**src/rtl/jedro_1_decoder.sv**
```systemverilog
// RV32I decode stage for the jedro_1 core.
// Handles OP, OP-IMM and LUI; any other encoding is passed downstream flagged
// illegal. Register-file read addresses come straight off the instruction word.
// Decoded fields sit in a single output register offered over valid/ready.
module jedro_1_decoder #(
   parameter int DATA_WIDTH   = 32,
   parameter int ALU_OP_WIDTH = 4
) (
   input  logic                    clk_i,
   input  logic                    rst_i,
   input  logic                    flush_i,
   input  logic [31:0]             instr_i,
   input  logic                    instr_valid_i,
   output logic                    instr_ready_o,
   output logic [4:0]              rs1_addr_o,
   output logic [4:0]              rs2_addr_o,
   input  logic [DATA_WIDTH-1:0]   rs1_data_i,
   input  logic [DATA_WIDTH-1:0]   rs2_data_i,
   output logic [ALU_OP_WIDTH-1:0] alu_op_sel_o,
   output logic [DATA_WIDTH-1:0]   opa_o,
   output logic [DATA_WIDTH-1:0]   opb_o,
   output logic [4:0]              rd_addr_o,
   output logic                    rd_we_o,
   output logic                    illegal_instr_o,
   output logic                    out_valid_o,
   input  logic                    out_ready_i
);

   localparam logic [6:0] OPC_OP     = 7'b0110011;
   localparam logic [6:0] OPC_OP_IMM = 7'b0010011;
   localparam logic [6:0] OPC_LUI    = 7'b0110111;
   localparam logic [6:0] F7_ZERO    = 7'b0000000;
   localparam logic [6:0] F7_ALT     = 7'b0100000;

   logic [6:0] opcode;
   logic [2:0] funct3;
   logic [6:0] funct7;
   logic [4:0] rd;

   logic [ALU_OP_WIDTH-1:0] dec_op;
   logic [DATA_WIDTH-1:0]   dec_opa;
   logic [DATA_WIDTH-1:0]   dec_opb;
   logic                    dec_ill;
   logic                    dec_we;

   logic                    out_valid_q;
   logic                    ill_q;
   logic                    accept;

   assign opcode = instr_i[6:0];
   assign rd     = instr_i[11:7];
   assign funct3 = instr_i[14:12];
   assign funct7 = instr_i[31:25];

   assign rs1_addr_o = instr_i[19:15];
   assign rs2_addr_o = instr_i[24:20];

   // Flush blocks acceptance so a same-cycle instruction is dropped.
   assign instr_ready_o = !flush_i && (!out_valid_q || out_ready_i);
   assign accept        = instr_valid_i && instr_ready_o;

   assign out_valid_o     = out_valid_q;
   assign illegal_instr_o = ill_q && out_valid_q;

   // Combinational decode of the instruction currently on instr_i.
   always_comb begin
      dec_ill = 1'b1;
      dec_op  = '0;
      dec_opa = '0;
      dec_opb = '0;
      case (opcode)
         OPC_OP: begin
            dec_opa = rs1_data_i;
            dec_opb = rs2_data_i;
            dec_op  = ALU_OP_WIDTH'({funct7[5], funct3});
            if (funct7 == F7_ZERO ||
                (funct7 == F7_ALT && (funct3 == 3'b000 || funct3 == 3'b101)))
               dec_ill = 1'b0;
         end
         OPC_OP_IMM: begin
            dec_opa = rs1_data_i;
            case (funct3)
               3'b001: begin
                  dec_op  = ALU_OP_WIDTH'(4'b0001);
                  dec_opb = DATA_WIDTH'(instr_i[24:20]);
                  dec_ill = (funct7 != F7_ZERO);
               end
               3'b101: begin
                  dec_op  = ALU_OP_WIDTH'({funct7[5], funct3});
                  dec_opb = DATA_WIDTH'(instr_i[24:20]);
                  dec_ill = !(funct7 == F7_ZERO || funct7 == F7_ALT);
               end
               default: begin
                  // SLTIU compares against the sign-extended immediate too.
                  dec_op  = ALU_OP_WIDTH'({1'b0, funct3});
                  dec_opb = DATA_WIDTH'($signed(instr_i[31:20]));
                  dec_ill = 1'b0;
               end
            endcase
         end
         OPC_LUI: begin
            dec_ill = 1'b0;
            dec_opb = DATA_WIDTH'({instr_i[31:12], 12'b0});
         end
         default: dec_ill = 1'b1;
      endcase
      // Illegal encodings leave the ALU doing a harmless 0 + 0.
      if (dec_ill) begin
         dec_op  = '0;
         dec_opa = '0;
         dec_opb = '0;
      end
   end

   assign dec_we = !dec_ill && (rd != 5'd0);

   // Output pipeline register: flush, load on accept, drain on consume.
   always_ff @(posedge clk_i or posedge rst_i) begin
      if (rst_i) begin
         out_valid_q  <= 1'b0;
         alu_op_sel_o <= '0;
         opa_o        <= '0;
         opb_o        <= '0;
         rd_addr_o    <= '0;
         rd_we_o      <= 1'b0;
         ill_q        <= 1'b0;
      end else if (flush_i) begin
         out_valid_q <= 1'b0;
      end else if (accept) begin
         out_valid_q  <= 1'b1;
         alu_op_sel_o <= dec_op;
         opa_o        <= dec_opa;
         opb_o        <= dec_opb;
         rd_addr_o    <= rd;
         rd_we_o      <= dec_we;
         ill_q        <= dec_ill;
      end else if (out_ready_i) begin
         out_valid_q <= 1'b0;
      end
   end

endmodule

```
**config.mk**
```make
export PLATFORM = ihp-sg13g2
export DESIGN_NAME = jedro_1_decoder
export DESIGN_NICKNAME = d
export VERILOG_FILES = /design/src/rtl/jedro_1_decoder.sv
export SDC_FILE = /design/constraint.sdc
export NUM_CORES = 1
export LEC_CHECK = 0
export BUFFER_PORTS_ARGS = -buffer_cell sg13g2_buf_2
export CAP_MARGIN = 5
export CORE_UTILIZATION = 44
export DETAILED_ROUTE_END_ITERATION = 7
export PLACE_DENSITY = 0.78
export SETUP_SLACK_MARGIN = 0.1
export SLEW_MARGIN = 0
export SYNTH_ARGS = -nofsm -noshare
export SYNTH_HDL_FRONTEND = slang
export SYNTH_SLANG_ARGS = --single-unit
```
**constraint.sdc**
```tcl
create_clock -name clk_i -period 1.4 [get_ports clk_i]
set_input_delay 0 -clock clk_i [delete_from_list [all_inputs] [get_ports clk_i]]
set_output_delay 0 -clock clk_i [all_outputs]
set_load 0.05 [all_outputs]
```
**ihp-sg13g2_excerpts/config.mk**
```make
# From ihp-sg13g2/config.mk (excerpt)
# The design's config.mk overrides what is set with ?=.
export DONT_USE_CELLS += \
sg13g2_lgcp_1 \
sg13g2_sighold \
sg13g2_slgcp_1 \
sg13g2_dfrbp_2
export MIN_ROUTING_LAYER    ?= Metal2
export MAX_ROUTING_LAYER    ?= Metal5
```
**ihp-sg13g2_excerpts/tech.lef**
```lef
# From ihp-sg13g2/lef/sg13g2_tech.lef (excerpt)
LAYER Metal2
  TYPE ROUTING ;
  DIRECTION VERTICAL ;
  PITCH 0.48 ;
  WIDTH 0.20 ;
END Metal2
LAYER Metal3
  TYPE ROUTING ;
  DIRECTION HORIZONTAL ;
  PITCH 0.42 ;
  WIDTH 0.20 ;
END Metal3
LAYER Metal4
  TYPE ROUTING ;
  DIRECTION VERTICAL ;
  PITCH 0.48 ;
  WIDTH 0.20 ;
END Metal4
LAYER Metal5
  TYPE ROUTING ;
  DIRECTION HORIZONTAL ;
  PITCH 0.42 ;
  WIDTH 0.20 ;
END Metal5
# From ihp-sg13g2/lef/sg13g2_stdcell.lef (excerpt)
SITE CoreSite
  CLASS CORE ;
  SIZE 0.48 BY 3.78 ;
END CoreSite
```
**ihp-sg13g2_excerpts/setRC.tcl**
```tcl
# From ihp-sg13g2/setRC.tcl (excerpt)
# Resistance in kohm and capacitance in pF, per um of wire. Final timing uses extracted values instead.
set_layer_rc -layer Metal2 -resistance 2.53519E-03 -capacitance 1.69121E-04
set_layer_rc -layer Metal3 -resistance 1.54329E-03 -capacitance 1.82832E-04
set_layer_rc -layer Metal4 -resistance 6.31424E-04 -capacitance 1.66454E-04
set_layer_rc -layer Metal5 -resistance 6.84051E-04 -capacitance 8.57431E-05
set_wire_rc -signal -resistance 2.07259E-03 -capacitance 1.73072E-04
set_wire_rc -clock -resistance 2.48603E-03 -capacitance 1.44812E-04
```
**ihp-sg13g2_excerpts/cells.lib**
```liberty
/* Excerpt of the cell library that the flow read, with its values unchanged. Cells: for some kinds
   of gate, the type with the most total area after synthesis (run 1). It also covers part of the
   worst setup path after layout (run 1). Some of that path's arcs have their delay table, with only
   the index points near the path's slews and loads. Where several tables fit an arc's edges, the
   slowest sets its delay; tables that set no delay on this path are left out. The other tables are
   samples, cut to their first index points. Other cells, attributes and tables are omitted. */
/* ihp-sg13g2/lib/sg13g2_stdcell_typ_1p20V_25C.lib */
library (sg13g2_stdcell_typ_1p20V_25C) {
  delay_model : table_lookup;
  capacitive_load_unit (1,pf);
  leakage_power_unit : "1pW";
  time_unit : "1ns";
  voltage_unit : "1V";
  nom_temperature : 25;
  nom_voltage : 1.2;
  operating_conditions (sg13g2_stdcell_typ_1p20V_25C) {
    process : 1;
    temperature : 25;
    voltage : 1.2;
  }
  power_lut_template (POWER_7x7ds1) {
    variable_1 : input_transition_time;
    variable_2 : total_output_net_capacitance;
  }
  lu_table_template (TIMING_DELAY_7x7ds1) {
    variable_1 : input_net_transition;
    variable_2 : total_output_net_capacitance;
  }
  power_lut_template (passive_POWER_7x1ds1) {
    variable_1 : input_transition_time;
  }
  cell (sg13g2_and4_1) {
    area : 14.5152;
    pin (X) {
      direction : "output";
      function : "(A*B*C*D)";
      max_capacitance : 0.3;
      timing () {
        related_pin : "D";
        timing_sense : positive_unate;
        timing_type : combinational;
        cell_rise (TIMING_DELAY_7x7ds1) {
          index_1 ("0.0186, 0.0966, 0.174, 0.3294");
          index_2 ("0.001, 0.0234");
          values ( \
            "0.139669, 0.222515", \
            "0.167619, 0.250848", \
            "0.188147, 0.272422", \
            "0.219707, 0.306693" \
          );
        }
      }
    }
    pin (A) {
      direction : "input";
      capacitance : 0.00236977;
    }
    pin (B) {
      direction : "input";
      capacitance : 0.00249579;
    }
    pin (C) {
      direction : "input";
      capacitance : 0.00249119;
    }
    pin (D) {
      direction : "input";
      capacitance : 0.00249915;
    }
  }
  cell (sg13g2_buf_4) {
    area : 14.5152;
    pin (X) {
      direction : "output";
      function : "A";
      max_capacitance : 1.2;
      timing () {
        related_pin : "A";
        timing_sense : positive_unate;
        timing_type : combinational;
        cell_fall (TIMING_DELAY_7x7ds1) {
          index_1 ("0.0966, 0.174");
          index_2 ("0.001, 0.0936");
          values ( \
            "0.0998451, 0.165055", \
            "0.124525, 0.191821" \
          );
        }
      }
    }
    pin (A) {
      direction : "input";
      capacitance : 0.00370215;
    }
  }
  cell (sg13g2_dfrbpq_1) {
    area : 48.9888;
    cell_leakage_power : 510.516;
    pin (Q) {
      direction : "output";
      function : "IQ";
      max_capacitance : 0.3;
    }
    pin (CLK) {
      direction : "input";
      capacitance : 0.00276968;
      internal_power () {
        rise_power (passive_POWER_7x1ds1) {
          index_1 ("0.0186, 0.0966, 0.174");
          values ( \
            "0.0110468, 0.0106605, 0.0106869" \
          );
        }
      }
    }
    pin (D) {
      direction : "input";
      capacitance : 0.00141962;
    }
    pin (RESET_B) {
      direction : "input";
      capacitance : 0.00508666;
    }
    ff (IQ,IQN) {
      clear : "RESET_B'";
      clocked_on : "CLK";
      next_state : "D";
    }
  }
  cell (sg13g2_dlygate4sd3_1) {
    area : 16.3296;
    pin (X) {
      direction : "output";
      function : "A";
      max_capacitance : 0.3;
      timing () {
        related_pin : "A";
        timing_sense : positive_unate;
        timing_type : combinational;
        cell_fall (TIMING_DELAY_7x7ds1) {
          index_1 ("0.0186, 0.0966");
          index_2 ("0.001, 0.0234, 0.039");
          values ( \
            "0.35893, 0.437052, 0.476526", \
            "0.402075, 0.480173, 0.51913" \
          );
        }
      }
    }
    pin (A) {
      direction : "input";
      capacitance : 0.00150175;
    }
  }
  cell (sg13g2_mux2_1) {
    area : 18.144;
    cell_leakage_power : 246.339;
    pin (X) {
      direction : "output";
      function : "(!S*A0)+(S*A1)";
      max_capacitance : 0.3;
    }
    pin (A0) {
      direction : "input";
      capacitance : 0.00278055;
    }
    pin (A1) {
      direction : "input";
      capacitance : 0.00288461;
    }
    pin (S) {
      direction : "input";
      capacitance : 0.00505031;
    }
  }
  cell (sg13g2_nand2_1) {
    area : 7.2576;
    cell_leakage_power : 81.2456;
    pin (Y) {
      direction : "output";
      function : "!(A*B)";
      max_capacitance : 0.3;
      internal_power () {
        related_pin : "B";
        rise_power (POWER_7x7ds1) {
          index_1 ("0.0186, 0.0966");
          index_2 ("0.001, 0.0234, 0.039");
          values ( \
            "0.00191815, 0.00206323, 0.00203896", \
            "0.00176814, 0.00192937, 0.00193448" \
          );
        }
      }
    }
    pin (A) {
      direction : "input";
      capacitance : 0.00288593;
    }
    pin (B) {
      direction : "input";
      capacitance : 0.00297812;
    }
  }
  cell (sg13g2_o21ai_1) {
    area : 9.072;
    cell_leakage_power : 126.64;
    pin (Y) {
      direction : "output";
      function : "!((A1+A2)*B1)";
      max_capacitance : 0.3;
      timing () {
        related_pin : "A2";
        timing_sense : negative_unate;
        timing_type : combinational;
        cell_rise (TIMING_DELAY_7x7ds1) {
          index_1 ("0.0186, 0.0966");
          index_2 ("0.001, 0.0234, 0.039");
          values ( \
            "0.0584838, 0.216364, 0.323736", \
            "0.0878974, 0.251992, 0.359716" \
          );
        }
      }
    }
    pin (A1) {
      direction : "input";
      capacitance : 0.00337155;
    }
    pin (A2) {
      direction : "input";
      capacitance : 0.0033406;
    }
    pin (B1) {
      direction : "input";
      capacitance : 0.00320963;
    }
  }
  cell (sg13g2_xor2_1) {
    area : 14.5152;
    pin (X) {
      direction : "output";
      function : "(A^B)";
      max_capacitance : 0.3;
      timing () {
        related_pin : "A";
        timing_sense : positive_unate;
        timing_type : combinational;
        when : "!B";
        cell_fall (TIMING_DELAY_7x7ds1) {
          index_1 ("0.0186, 0.0966");
          index_2 ("0.001, 0.0234");
          values ( \
            "0.0876569, 0.14919", \
            "0.116582, 0.179129" \
          );
        }
      }
    }
    pin (A) {
      direction : "input";
      capacitance : 0.00574527;
    }
    pin (B) {
      direction : "input";
      capacitance : 0.00513561;
    }
  }
}
```
== Yosys cells after proc, flatten, opt, wreduce, memory -nomap -nowiden ==
Cells that the tools add are included.

* Register bits after elaboration: 76
* Bits in latches: 0
* Bits in writable memories: 0
* ROM bits: 0
* Input bits: 101
* Output and inout port bits: 87
* Word-level logic and storage cells: 49
* Memories kept: 0

* Add/subtract/negate cells: 0
* $mul: 0
* Div/mod/pow operators: 0
* $lt $le $gt $ge: 0
* Equal/unequal tests: 6
* Shifts and indexed selects: 0
* Mux-type cells: 14
* Bitwise operators: 1
* Reduce and logical (&&, ||, !) cells: 21

{| class="wikitable"
|+ Operators by type and width
! operator !! count
|-
| $mux 32 || 4
|-
| $pmux 32 s3 || 1
|-
| $eq 7x6->1 const B || 3
|-
| $pmux 4 s2 || 2
|-
| $eq 7x5->1 const B || 1
|-
| $logic_not 7->1 || 1
|-
| $reduce_bool 7->1 || 1
|-
| $logic_and 1x1->1 || 5
|-
| $reduce_bool 5->1 || 1
|-
| $logic_not 1->1 || 4
|-
| $logic_or 1x1->1 || 4
|-
| $mux 1 || 4
|-
| $mux 4 || 1
|-
| $reduce_or 2->1 || 2
|-
| $eq 3x1->1 const B || 1
|-
| $eq 3x3->1 const B || 1
|-
| $logic_not 3->1 || 1
|-
| $pmux 1 s3 || 1
|-
| $reduce_bool 3->1 || 1
|-
| $pmux 1 s2 || 1
|-
| $reduce_and 2->1 || 1
|-
| $not 1->1 || 1
|}

== Logic depth before layout (Yosys ltp) ==
Gate-level depths: netlist (run 1).

* Depth after elaboration: 8
* Gate-level depth with buffers: 7
* Gate-level depth less buffers: 5

== Least setup slack after synthesis (run 1) ==
OpenSTA, ideal clock, no wires.

* Path type: register to register
* Start point: reg out_valid_q, in the netlist out_valid_o
* End point: reg opb_o[12]
* Library setup time: 132 ps
* Arrival: 1,044 ps
* Required time: 1,268 ps
* Slack: 224 ps
* Stages on the path, launching flop included: 8
* Buffers on the path: 2
* Clock period less this slack: 1,176 ps
* Cell sequence: dfrbpq_1 > nor2b_1 > nor3_1 > buf_2 > and3_1 > a22oi_1 > buf_1 > a22oi_1

* Word-level cells in the longest chain between the ends: 5

{| class="wikitable"
|+ Ends and longest elaborated chain
! element !! RTL line !! source
|-
| from (decl) || 46 || <nowiki>logic out_valid_q;</nowiki>
|-
| from (signal assigned) || 120 || <nowiki>out_valid_q <= 1'b0;</nowiki>
|-
| from (signal assigned) || 128 || <nowiki>out_valid_q <= 1'b0;</nowiki>
|-
| from (signal assigned) || 130 || <nowiki>out_valid_q <= 1'b1;</nowiki>
|-
| $logic_not 1->1 || 59 || <nowiki>assign instr_ready_o = !flush_i && (!out_valid_q || out_ready_i);</nowiki>
|-
| $logic_or 1x1->1 || 59 ||
|-
| $logic_and 1x1->1 || 59 ||
|-
| $logic_and 1x1->1 || 60 || <nowiki>assign accept = instr_valid_i && instr_ready_o;</nowiki>
|-
| $reduce_and 2->1 (no line) || -- ||
|-
| to (signal assigned) || 133 || <nowiki>opb_o <= dec_opb;</nowiki>
|-
| to (decl) || 21 || <nowiki>output logic [DATA_WIDTH-1:0] opb_o,</nowiki>
|}

No other way between the ends.
A chain may end at the register's enable or synchronous reset.

== Final worst setup path (run 1) ==
* Start point: in instr_i[12]
* End point: reg opa_o[15]

* Word-level cells in the longest chain between the ends: 7
* Elaborated cells between the ends (all ways): 10
* Classes of those cells: eq/ne: 2; mux: 4; reduce/logical: 4

{| class="wikitable"
|+ Ends and longest elaborated chain
! element !! RTL line !! source
|-
| from (decl) || 12 || <nowiki>input logic [31:0] instr_i,</nowiki>
|-
| $eq 3x3->1 / $logic_not 3->1 (equally long branches) || 77, 82 ||
|-
| $logic_or 1x1->1 || 77 || <nowiki>(funct7 == F7_ALT && (funct3 == 3'b000 || funct3 == 3'b101)))</nowiki>
|-
| $logic_and 1x1->1 || 77 ||
|-
| $logic_or 1x1->1 || 76 || <nowiki>if (funct7 == F7_ZERO ||</nowiki>
|-
| $mux 1 || 76 ||
|-
| $pmux 1 s3 * || 71 || <nowiki>case (opcode)</nowiki>
|-
| $mux 32 * || 108 || <nowiki>if (dec_ill) begin</nowiki>
|-
| to (signal assigned) || 132 || <nowiki>opa_o <= dec_opa;</nowiki>
|-
| to (decl) || 20 || <nowiki>output logic [DATA_WIDTH-1:0] opa_o,</nowiki>
|}

Every way passes the cells marked *; elsewhere a longest branch is shown, timed or not.

== Cells and area after synthesis (run 1), for the excerpt's cell types ==
{| class="wikitable"
|+ Instances and area
! cell !! count !! area (um^2)
|-
| dfrbpq_1 || 76 || 3,723.1
|-
| nand2_1 || 130 || 943.5
|-
| mux2_1 || 30 || 544.3
|-
| o21ai_1 || 52 || 471.7
|-
| and4_1 || 1 || 14.5
|-
| buf_4 || 1 || 14.5
|-
| xor2_1 || 1 || 14.5
|-
| other types (20) || 117 || 1,098.5
|-
| total || 408 || 6,824.8
|}

== Worst setup path after layout (run 1), arc by arc ==
With extracted wires. A load is pins plus wire; the timer also models wire resistance, so a delay can differ from the table's value at that load.

* Path type: input to register
* Arrival at the input port: 0.0000 ns

{| class="wikitable"
|+ Arc by arc
! cell !! pins !! edges !! input wire delay (ns) !! input slew (ns) !! fanout !! load (pF) !! cell delay (ns) !! output arrival (ns)
|-
| dlygate4sd3_1 || A->X || fall->fall || 0.0000 || 0.0001 || 1 || 0.0056 || 0.3647 || 0.3648
|-
| buf_2 || A->X || fall->fall || 0.0001 || 0.0440 || 5 || 0.0299 || 0.1114 || 0.4763
|-
| xor2_1 || A->X || fall->fall || 0.0009 || 0.0582 || 1 || 0.0037 || 0.1097 || 0.5869
|-
| o21ai_1 || A2->Y || fall->rise || 0.0000 || 0.0508 || 2 || 0.0077 || 0.1186 || 0.7055
|-
| and4_1 || D->X || rise->rise || 0.0000 || 0.1110 || 2 || 0.0094 || 0.2028 || 0.9084
|-
| o21ai_1 || A2->Y || rise->fall || 0.0001 || 0.0633 || 5 || 0.0212 || 0.1436 || 1.0521
|-
| buf_4 || A->X || fall->fall || 0.0002 || 0.1427 || 8 || 0.0429 || 0.1438 || 1.1962
|-
| buf_2 || A->X || fall->fall || 0.0011 || 0.0495 || 8 || 0.0381 || 0.1254 || 1.3226
|-
| o21ai_1 || A1->Y || fall->rise || 0.0003 || 0.0706 || 1 || 0.0054 || 0.1169 || 1.4399
|}

* Arrival: 1.4399 ns
* Required time: 1.5930 ns
* Slack: 0.1531 ns

==> results.sh, run 1 <==
export IMPL_cts_sinks=76
export IMPL_setup_ws_ns=0.153
export IMPL_worstSkewPairLatency_ns=0.33
export IMPL_cts_path_max_buffers=2
export IMPL_postSynthAreaPerCell_um2=16.7
export IMPL_vias=4235
export IMPL_drv_fanout=1
export IMPL_row_count=32
export IMPL_tap_cells=0
export IMPL_critical_path_endpoint="opa_o[15]$_DFFE_PP0P_"
export IMPL_antenna_found_initial=0
export IMPL_regToRegStartpoint="out_valid_o$_DFFE_PP0P_"
export IMPL_p_per_area_nw_per_um2=483
export IMPL_hpwl_um=14800
export IMPL_vdd_drop_max_mv=8.89
export IMPL_slew_headroom_pct=87.5
export IMPL_cp_startpoint="instr_i[12]"
export IMPL_post_cts_setup_buffers=0
export IMPL_diodes=0
export IMPL_fp_dieW_um=160
export IMPL_post_route_drc_count=0
export IMPL_placed_cell_area_um2=8660
export IMPL_grt_pass1_wl_um=30800
export IMPL_fin_nets=824
export IMPL_portBuffers=187
export IMPL_holdWs_ns=0.00779
export IMPL_finalSetupViolCount=0
export IMPL_clk_pin_slew_ns=0.03
export IMPL_fin_crit_ns=1.25
export IMPL_grt_overflow_total=0
export IMPL_seq_area_frac_synth_pct=54.6
export IMPL_cts_root_buf="buf_4"
export IMPL_hold_viol=0
export IMPL_pin_count=188
export IMPL_cp_arrival_ns=1.44
export IMPL_worstSetupStartpointType="input pin"
export IMPL_synthCells=408
export IMPL_cp_end_kind="flop"
export IMPL_max_freq_ghz=0.802
export IMPL_crit_type="in2reg"
export IMPL_finalClockSkew_ns=0.00459
export IMPL_reg2reg_slack_ns=0.23
export IMPL_grt_pass1_vias=4171
export IMPL_die_area_um2=25500
export IMPL_min_period_over_period_pct=89.1
export IMPL_tns_ns=0
export IMPL_r2r_end="opb_o[31]$_DFFE_PP0P_"
export IMPL_via_per_inst=5.84
export IMPL_cts_tree="built"
export IMPL_initialDrtViolationCount=264
export IMPL_r2r_cells=6
export IMPL_final_cell_mix="200 x buf_2, 130 x nand2_1, 92 x dlygate4sd3_1"
export IMPL_min_path_type="in2reg"
export IMPL_gp_congestion=0.580
export IMPL_ys_ff_latch=76
export IMPL_outcome="complete, but fails checks"
export IMPL_mostFrequentLayoutCell="buf_2"
export IMPL_yosysWarnings=1
export IMPL_routedWlPerCell_um=28.5
export IMPL_worst_slew_pin_slew_ns=0.313
export IMPL_wirelength_um=20700
export IMPL_dp_cells=612
export IMPL_syn2layout_area_growth_pct=55.0
export IMPL_violations="max-fanout violations"
export IMPL_die_h_um=160
export IMPL_firstDrtPassIters=4
export IMPL_track_usage_pct=10.7
export IMPL_rsz0062_at_grt="true"
export IMPL_drive_gt1_share_pct=30.8
export IMPL_stdcell_area_um2=10600
export IMPL_htree_levels=4
export IMPL_p_total_mw=5.11
export IMPL_numCtsBuffers=17
export IMPL_antenna_left=0
export IMPL_pre_cts_ws_ns=0.185
export IMPL_syn_area_um2=6830
export IMPL_required_ns=1.59
export IMPL_cap_violations=0
export IMPL_final_util_pct=70.6
export IMPL_synth_fp_nets=509
export IMPL_maxSlewViolCount=0
export IMPL_grt_max_degree=17
export IMPL_final_cells=725
export IMPL_core_um2=15000
export IMPL_synth_cell_types=27
export IMPL_start_util_pct=45.6
export IMPL_leakagePower_nw=377
export IMPL_cp_max_fo=8
## layout make-up
class	count	area, um^2
Timing Repair Buffer	337	3680
Inverter	3	18.1
Clock buffer	17	392
Multi-Input combinational cell	288	2740
Fill cell	649	4400
Sequential cell	76	3720
Clock inverter	4	21.8
## power breakdown
part / internal [mW] / switching (mW)
clock network: 0.868 / 0.581
registers: 2.97 / 0.0145
logic: 0.355 / 0.315
## repair_timing
action,in CTS,in global routing
endpoints found under the hold margin,75,1
hold buffers,91,1
setup endpoints to repair,0,34
gates resized for setup,0,5
## synthesized netlist by cell type
| cell type | count | area share, % |
|---|---|---|
| a21o_1 | 2 | 0.37 |
| buf_4 | 1 | 0.21 |
| buf_1 | 35 | 3.7 |
| or3_1 | 1 | 0.19 |
| o21ai_1 | 52 | 6.9 |
| nand2_1 | 130 | 14 |
| nor4_1 | 2 | 0.32 |
| and3_1 | 1 | 0.19 |
| and2_1 | 4 | 0.53 |
| buf_2 | 3 | 0.40 |
| mux2_1 | 30 | 8.0 |
| and4_1 | 1 | 0.21 |
| nor4_2 | 1 | 0.32 |
| nand3_1 | 2 | 0.27 |
| nand4_1 | 1 | 0.16 |
| a21oi_1 | 2 | 0.27 |
| buf_8 | 2 | 0.69 |
| nor2_1 | 4 | 0.43 |
| nand3b_1 | 1 | 0.19 |
| dfrbpq_1 | 76 | 55 |
| xor2_1 | 1 | 0.21 |
| inv_1 | 3 | 0.24 |
| nor3_1 | 4 | 0.53 |
| a21oi_2 | 1 | 0.21 |
| nand2b_1 | 12 | 1.6 |
| nor2b_1 | 9 | 1.2 |
| a22oi_1 | 27 | 4.3 |
## critical path, stage by stage
cell,delay (ns)
dlygate4sd3_1,0.36
buf_2,0.11
xor2_1,0.11
o21ai_1,0.12
and4_1,0.20
o21ai_1,0.14
buf_4,0.14
buf_2,0.13
o21ai_1,0.12
## worst min-delay path by stage
stage	start	to	slack, ns	cells past startpoint
global placement	flush_i	out_valid_o$_DFFE_PP0P_	0.14	2
floorplan	flush_i	out_valid_o$_DFFE_PP0P_	0.05	1
finish	instr_i[5]	rd_we_o$_DFFE_PP0P_	0.008	4
detailed placement	flush_i	out_valid_o$_DFFE_PP0P_	0.14	2
global route	rs2_data_i[27]	opb_o[27]$_DFFE_PP0P_	0.005	4
CTS	instr_i[25]	opb_o[25]$_DFFE_PP0P_	0.00008	4
## logic make-up after synthesis
| group | Yosys count | share of synthesized area, % |
|---|---|---|
| simple gates | 173 | 19.9 |
| compound gates | 84 | 12.1 |
| flops | 76 | 54.6 |
| buf+inv | 44 | 5.26 |
| mux | 30 | 7.98 |
| xor+xnor | 1 | 0.213 |
## sequential cells by signal (all words and copies together) (netlist names)
name          cells
alu_op_sel_o      4
ill_q             1
opa_o            32
opb_o            32
out_valid_o       1
rd_addr_o         5
rd_we_o           1
## routing by layer
layer	track usage (%)	wire length (um)	up-vias
Metal4	0.212	1200	4
Metal5	0	11	-
Metal3	15.0	8300	182
Metal1	-	-	2066
Metal2	29.5	11200	1983
No activity file was read; power rests on OpenSTA's default activity.
==> run 2, diff against run 1 <==
--- a/config.mk
+++ b/config.mk
@@ -9,7 +9,7 @@
 export CAP_MARGIN = 5
 export CORE_UTILIZATION = 44
 export DETAILED_ROUTE_END_ITERATION = 7
-export PLACE_DENSITY = 0.78
+export PLACE_DENSITY = 0.81
 export SETUP_SLACK_MARGIN = 0.1
 export SLEW_MARGIN = 0
 export SYNTH_ARGS = -nofsm -noshare
==> constraint.sdc (replaced) <==
create_clock -name clk_i -period 1.03 [get_ports clk_i]
set_input_delay 0 -clock clk_i [delete_from_list [all_inputs] [get_ports clk_i]]
set_output_delay 0 -clock clk_i [all_outputs]
set_load 0.05 [all_outputs]
==> run 2 against run 1 <==
Against the previous run:
- global-route usage rose by 1.3 points
- wire length rose by 13%
- via count is 7.9% higher
- the run ends with negative hold slack, max-fanout violations, negative setup slack unresolved
- design area rose by 9.8%
- worst hold slack worse by 0.040 ns
- worst setup slack got worse by 0.23 ns
- final cell count rose by 6.5%
==> results.sh, run 2 (synthesized netlist as in run 1, its figures left out) <==
export IMPL_required_ns=1.23
export IMPL_numCtsBuffers=17
export IMPL_path_cells="nand2b_1, nand3b_1, nor3_2, a22oi_1, buf_4, buf_8, a22oi_1"
export IMPL_switching_share_pct=18.6
export IMPL_setup_ws_ns=-0.0804
export IMPL_worstSkewPairLatency_ns=0.34
export IMPL_crit_type="reg2reg"
export IMPL_grt_max_degree=17
export IMPL_row_count=32
export IMPL_die_area_um2=25500
export IMPL_leakagePower_nw=343
export IMPL_internal_power_mw=5.94
export IMPL_cts_root_buf="buf_4"
export IMPL_maxSlewViolCount=0
export IMPL_vdd_drop_max_mv=11.3
export IMPL_cts_sinks=76
export IMPL_vias=4570
export IMPL_hold_start="out_ready_i"
export IMPL_p_per_area_nw_per_um2=628
export IMPL_top_regs="opa_o: 32 flops, opb_o: 32 flops, rd_addr_o: 5 flops"
export IMPL_mostFrequentLayoutCell="buf_2"
export IMPL_syn2layout_area_growth_pct=70.2
export IMPL_htree_levels=4
export IMPL_grt_pass1_vias=4502
export IMPL_final_cells=772
export IMPL_grt_overflow_total=0
export IMPL_hold_depth=4
export IMPL_diodes=0
export IMPL_fin_crit_ns=1.11
export IMPL_via_per_inst=5.92
export IMPL_initialDrtViolationCount=405
export IMPL_multi_input_area_um2=2830
export IMPL_firstDrtPassIters=5
export IMPL_cp_slowest_cell="dfrbpq_2"
export IMPL_min_path_type="in2reg"
export IMPL_cts_path_max_buffers=2
export IMPL_pin_count=188
export IMPL_gp_congestion=0.588
export IMPL_r2r_cells=7
export IMPL_max_freq_ghz=0.901
export IMPL_cap_violations=0
export IMPL_register_area_um2=3720
export IMPL_final_cell_mix="200 x buf_2, 115 x nand2_1, 90 x dlygate4sd3_1"
export IMPL_outcome="complete, but fails checks"
export IMPL_pwr_share_clk_pct=29.6
export IMPL_drv_fanout=1
export IMPL_rsz0062_at_grt="true"
export IMPL_fp_dieW_um=160
export IMPL_cp_arrival_ns=1.31
export IMPL_dp_cells=635
export IMPL_hold_end="out_valid_o$_DFFE_PP0P_"
export IMPL_power_net_switching_mw=1.35
export IMPL_seq_power_share_pct=55.7
export IMPL_worst_slew_pin_slew_ns=0.270
export IMPL_hold_viol=1
export IMPL_cp_max_fo=8
export IMPL_portBuffers=187
export IMPL_cts_tree="built"
export IMPL_antenna_found_initial=0
export IMPL_fillers=548
export IMPL_r2r_end="opb_o[27]$_DFFE_PP0P_"
export IMPL_slew_headroom_pct=89.2
export IMPL_antenna_left=0
export IMPL_final_util_pct=77.6
export IMPL_reg2reg_slack_ns=-0.08
export IMPL_cp_startpoint="out_valid_o$_DFFE_PP0P_"
export IMPL_start_util_pct=45.6
export IMPL_finalClockSkew_ns=0.00390
export IMPL_track_usage_pct=12.0
export IMPL_cp_end_kind="flop"
export IMPL_holdWs_ns=-0.0326
export IMPL_cpPeakStageDelay_ns=0.19
export IMPL_cpMostUsedCell="a22oi_1"
export IMPL_core_um2=15000
export IMPL_drive_gt1_share_pct=36.1
export IMPL_combPwrFrac_pct=14.7
export IMPL_regToRegStartpoint="out_valid_o$_DFFE_PP0P_"
export IMPL_finalSetupViolCount=30
export IMPL_routedWlPerCell_um=30.3
export IMPL_violations="negative hold slack, max-fanout violations, negative setup slack"
export IMPL_die_h_um=160
export IMPL_post_route_drc_count=0
export IMPL_worstSetupStartpointType="flop"
export IMPL_wirelength_um=23400
export IMPL_p_total_mw=7.29
export IMPL_min_period_over_period_pct=108
export IMPL_fin_nets=860
export IMPL_clk_pin_slew_ns=0.03
export IMPL_hpwl_um=15200
export IMPL_grt_pass1_wl_um=34300
export IMPL_tap_cells=0
## run 2: changes by cell type in the layout (fill, tap and decap cells not counted), sizes merged
cell,before,now
buf,262,311
dlygate4sd3,92,90
## run 2: worst max-delay path, delay by kind of cell (launching register included)
family / cells / cell delay, ns
buffers and inverters: 2 / 0.21
AND/OR/NAND/NOR: 3 / 0.38
AO/OA/AOI/OAI: 2 / 0.19
flip-flops: 1 / 0.19
## run 2: through the flow
stage          hold slack, ns  TNS (ns)  setup slack [ns]  cell area [um^2]
6_report              -0.0326     -1.06           -0.0804             11600
5_1_grt              -0.00952     -3.64            -0.133             11600
4_1_cts                -0.129         0          0.000989             11400
3_5_place_dp            0.148     -7.43            -0.181              9010
3_3_place_gp            0.143     -2.03           -0.0586              9010
2_1_floorplan          0.0527    -0.284           -0.0142              6850
## run 2: area by class of cell
type                    count  share of cell area [%]
clock inverters             4                   0.187
repair buffers            373                    39.2
clock buffers              28                    4.06
flip-flops and latches     76                    32.1
multi-input cells         288                    24.3
inverters                   3                   0.156
## run 2: how the worst max path moves through the flow
stage | endpoint | slack [ns]
CTS | opa_o[19]$_DFFE_PP0P_ | 0.001
global placement | opb_o[6]$_DFFE_PP0P_ | -0.06
finish | opb_o[27]$_DFFE_PP0P_ | -0.08
detailed placement | opa_o[10]$_DFFE_PP0P_ | -0.18
floorplan | opb_o[12]$_DFFE_PP0P_ | -0.01
global route | opb_o[27]$_DFFE_PP0P_ | -0.13
## run 2: routing by layer
metal / part of all wire, % / routed length (um) / track usage [%] / vias up
Metal1: - / - / - / 2148
Metal2: 56 / 13100 / 34.6 / 2192
Metal3: 37 / 8650 / 15.3 / 225
Metal4: 6.7 / 1550 / 0.690 / 5
Metal5: 0.081 / 19 / 0 / -
## run 2: what timing repair did
action,CTS,global route
pin swaps,25,8
resized for setup,50,17
endpoints found under the hold margin,76,2
setup endpoints to repair,71,74
setup buffers,10,5
hold buffers,89,2
## run 2: power by group through the flow
stage | combinational (mW) | sequential (mW) | clock [mW]
2_1_floorplan | 0.292 | 4.18 | 0
3_3_place_gp | 0.680 | 4.10 | 0
3_5_place_dp | 0.694 | 4.10 | 0
4_1_cts | 0.992 | 4.06 | 2.16
5_1_grt | 1.12 | 4.06 | 2.30
6_report | 1.07 | 4.06 | 2.16
==> run 3, diff against run 2 <==
--- a/config.mk
+++ b/config.mk
@@ -5,9 +5,10 @@
 export SDC_FILE = /design/constraint.sdc
 export NUM_CORES = 1
 export LEC_CHECK = 0
+export ABC_AREA = 1
 export BUFFER_PORTS_ARGS = -buffer_cell sg13g2_buf_2
 export CAP_MARGIN = 5
-export CORE_UTILIZATION = 44
+export CORE_UTILIZATION = 46
 export DETAILED_ROUTE_END_ITERATION = 7
 export PLACE_DENSITY = 0.81
 export SETUP_SLACK_MARGIN = 0.1
==> run 3 against run 2 <==
Against the previous run:
- the flow finishes with violations (max-fanout violations, negative setup slack)
- synthesized cell count up 34%
- design area increased by 12%
- non-clock buffer count is 2 higher
- die area increased by 9.4%
- critical path depth increased by 4
- wire length grew 6.3%
- clock power about the same
- power rose by 6.3%
- core utilization decreased by 0.72 points
- worst hold slack improved by 0.056 ns
- flip-flop and latch count is the same
- critical endpoint is now opa_o[3]$_DFFE_PP0P_
==> results.sh, run 3 <==
export IMPL_htree_levels=4
export IMPL_yosysWarnings=1
export IMPL_cp_max_fo=8
export IMPL_antenna_left=0
export IMPL_cts_sinks=76
export IMPL_track_usage_pct=11.9
export IMPL_register_area_um2=3720
export IMPL_gp_congestion=0.599
export IMPL_busiest_layer="Metal2"
export IMPL_antenna_found_initial=0
export IMPL_portBuffers=187
export IMPL_hold_viol=0
export IMPL_worst_path_stages=11
export IMPL_cpPeakStageDelay_ns=0.19
export IMPL_mostFrequentLayoutCell="buf_2"
export IMPL_clk_pin_slew_ns=0.04
export IMPL_holdWs_ns=0.0233
export IMPL_worst_slew_pin_slew_ns=0.235
export IMPL_hold_depth=5
export IMPL_crit_type="reg2reg"
export IMPL_path_cells="nand2_2, inv_2, nor2_2, nand2_2, inv_4, nand2_2, buf_8, buf_16, nor2b_2, nand3_1, nand2_1"
export IMPL_drv_fanout=1
export IMPL_fin_crit_ns=1.09
export IMPL_synthCells=545
export IMPL_final_cells=903
export IMPL_cp_end_kind="flop"
export IMPL_worstSkewPairLatency_ns=0.33
export IMPL_dp_cells=771
export IMPL_synth_top_area_cell="dfrbpq_1"
export IMPL_start_util_pct=47.3
export IMPL_synth_cell_types=23
export IMPL_slew_headroom_pct=90.6
export IMPL_initialDrtViolationCount=376
export IMPL_synth_fp_nets=646
export IMPL_fp_dieW_um=167
export IMPL_cp_top_family="simple AND/OR/NAND/NOR gates"
export IMPL_critPathBufInv=4
export IMPL_ys_ff_latch=76
export IMPL_min_period_over_period_pct=106
export IMPL_grt_pass1_vias=4987
export IMPL_multi_input_area_um2=3860
export IMPL_vdd_drop_max_mv=16.5
export IMPL_gr_usage_metal3_pct=16.3
export IMPL_final_cell_mix="204 x buf_2, 112 x nand2_1, 83 x dlygate4sd3_1"
export IMPL_grt_pass1_wl_um=37300
export IMPL_violations="max-fanout violations, negative setup slack"
export IMPL_cts_tree="built"
export IMPL_grt_use_metal4_pct=0.703
export IMPL_p_per_area_nw_per_um2=597
export IMPL_fillers=687
export IMPL_cpMostUsedCell="nand2_2"
export IMPL_firstDrtPassIters=5
export IMPL_wirelength_um=24800
export IMPL_die_area_um2=27800
export IMPL_reg2reg_slack_ns=-0.06
export IMPL_p_total_mw=7.75
export IMPL_outcome="complete, but fails checks"
export IMPL_grt_overflow_total=0
export IMPL_leakagePower_nw=386
export IMPL_cp_slowest_cell="dfrbpq_2"
export IMPL_top_regs="opa_o: 32 flops, opb_o: 32 flops, rd_addr_o: 5 flops"
export IMPL_synth_common_cells="150 x nand2_1, 76 x dfrbpq_1, 54 x nor2b_1, 52 x nand3_1, 40 x a21oi_1"
export IMPL_netlist_area_leader_share_pct=46.6
export IMPL_diodes=0
export IMPL_postSynthAreaPerCell_um2=14.7
export IMPL_tap_cells=0
export IMPL_die_h_um=167
export IMPL_r2r_cells=11
export IMPL_required_ns=1.24
export IMPL_synth_top_cells_by_area="dfrbpq_1 47%, nand2_1 14%, nor2b_1 6.1%, nand3_1 5.9%, a21oi_2 5.4%"
export IMPL_cts_root_buf="buf_4"
export IMPL_row_count=34
export IMPL_final_util_pct=76.8
export IMPL_synthFlopType="dfrbpq_1"
export IMPL_min_path_type="in2reg"
export IMPL_finalSetupViolCount=42
export IMPL_vias=5064
export IMPL_finalClockSkew_ns=0.00472
export IMPL_post_route_drc_count=0
export IMPL_fin_nets=991
export IMPL_worstSetupStartpointType="flop"
export IMPL_cp_arrival_ns=1.30
export IMPL_syn2layout_area_growth_pct=62.4
export IMPL_setup_ws_ns=-0.0616
export IMPL_grt_max_degree=17
export IMPL_cap_violations=0
export IMPL_syn_area_um2=8000
export IMPL_post_synth_top_count_cell="nand2_1"
export IMPL_core_um2=16900
export IMPL_via_per_inst=5.61
export IMPL_max_freq_ghz=0.916
export IMPL_hpwl_um=17300
export IMPL_rsz0062_at_grt="true"
export IMPL_pin_count=188
export IMPL_maxSlewViolCount=0
export IMPL_drive_gt1_share_pct=44.9
export IMPL_use_metal2_pct=32.8
export IMPL_numCtsBuffers=17
export IMPL_seq_area_frac_synth_pct=46.6
export IMPL_routedWlPerCell_um=27.5
export IMPL_cts_path_max_buffers=2
## run 3: kinds of logic (layout without fill, tap and decap cells)
kind of cell	count (synthesis)	in the layout	share of synthesized area [%]
simple gates	321	321	32.7
flops	76	76	46.6
compound gates	72	72	10.2
buf+inv	72	430	9.58
mux	4	4	0.908
## run 3: worst min-delay path, delay by kind of cell
family          cells  cell delay (ns)
compound gates      1             0.06
buf+inv             1             0.07
simple gates        3             0.18
## run 3: routing by layer
layer   wire length (um)  part of all wire, %
Metal2             13400                   54
Metal3              9900                   40
Metal4              1520                  6.1
Metal5                 8                0.032
## run 3: power by group
part | switching [mW] | total (mW) | internal [mW]
Sequential | 0.0516 | 4.21 | 4.15
Combinational | 0.689 | 1.37 | 0.681
Clock | 0.873 | 2.17 | 1.30
Total | 1.61 | 7.75 | 6.14
## run 3: through the flow
stage / TNS [ns] / setup WS, ns / instance area, um^2
final: -0.856 / -0.0616 / 13000
after global routing: -5.56 / -0.135 / 13000
after CTS: -0.00854 / -0.00336 / 12400
after detailed placement: -1.23 / -0.103 / 10100
after global placement: -0.0126 / -0.0126 / 10100
after floorplan: -9.93 / -0.166 / 8070
## run 3: worst paths after layout
check | end | start
min | alu_op_sel_o[3]$_DFFE_PP0P_ | instr_i[4]
min reg2reg | opa_o[28]$_DFFE_PP0P_ | opa_o[28]$_DFFE_PP0P_
max | opa_o[3]$_DFFE_PP0P_ | out_valid_o$_DFFE_PP0P_
max in group asynchronous | opa_o[30]$_DFFE_PP0P_ | rst_i
min in group asynchronous | opb_o[10]$_DFFE_PP0P_ | rst_i
max reg2reg | opa_o[3]$_DFFE_PP0P_ | out_valid_o$_DFFE_PP0P_
## run 3: repair_timing
item                                   in CTS  in global routing
setup endpoints to repair                  73                 75
endpoints found under the hold margin      75                  0
setup buffers                               8                  8
pin swaps                                  14                 22
gates resized for setup                    74                 74
hold buffers                               84                  0
## run 3: layout make-up
class | count | area share (%)
clock inverter | 4 | 0.168
inverter | 23 | 1.06
timing repair buffer | 375 | 36.8
sequential | 76 | 28.7
clock buffer | 28 | 3.63
multi-input combinational | 397 | 29.7
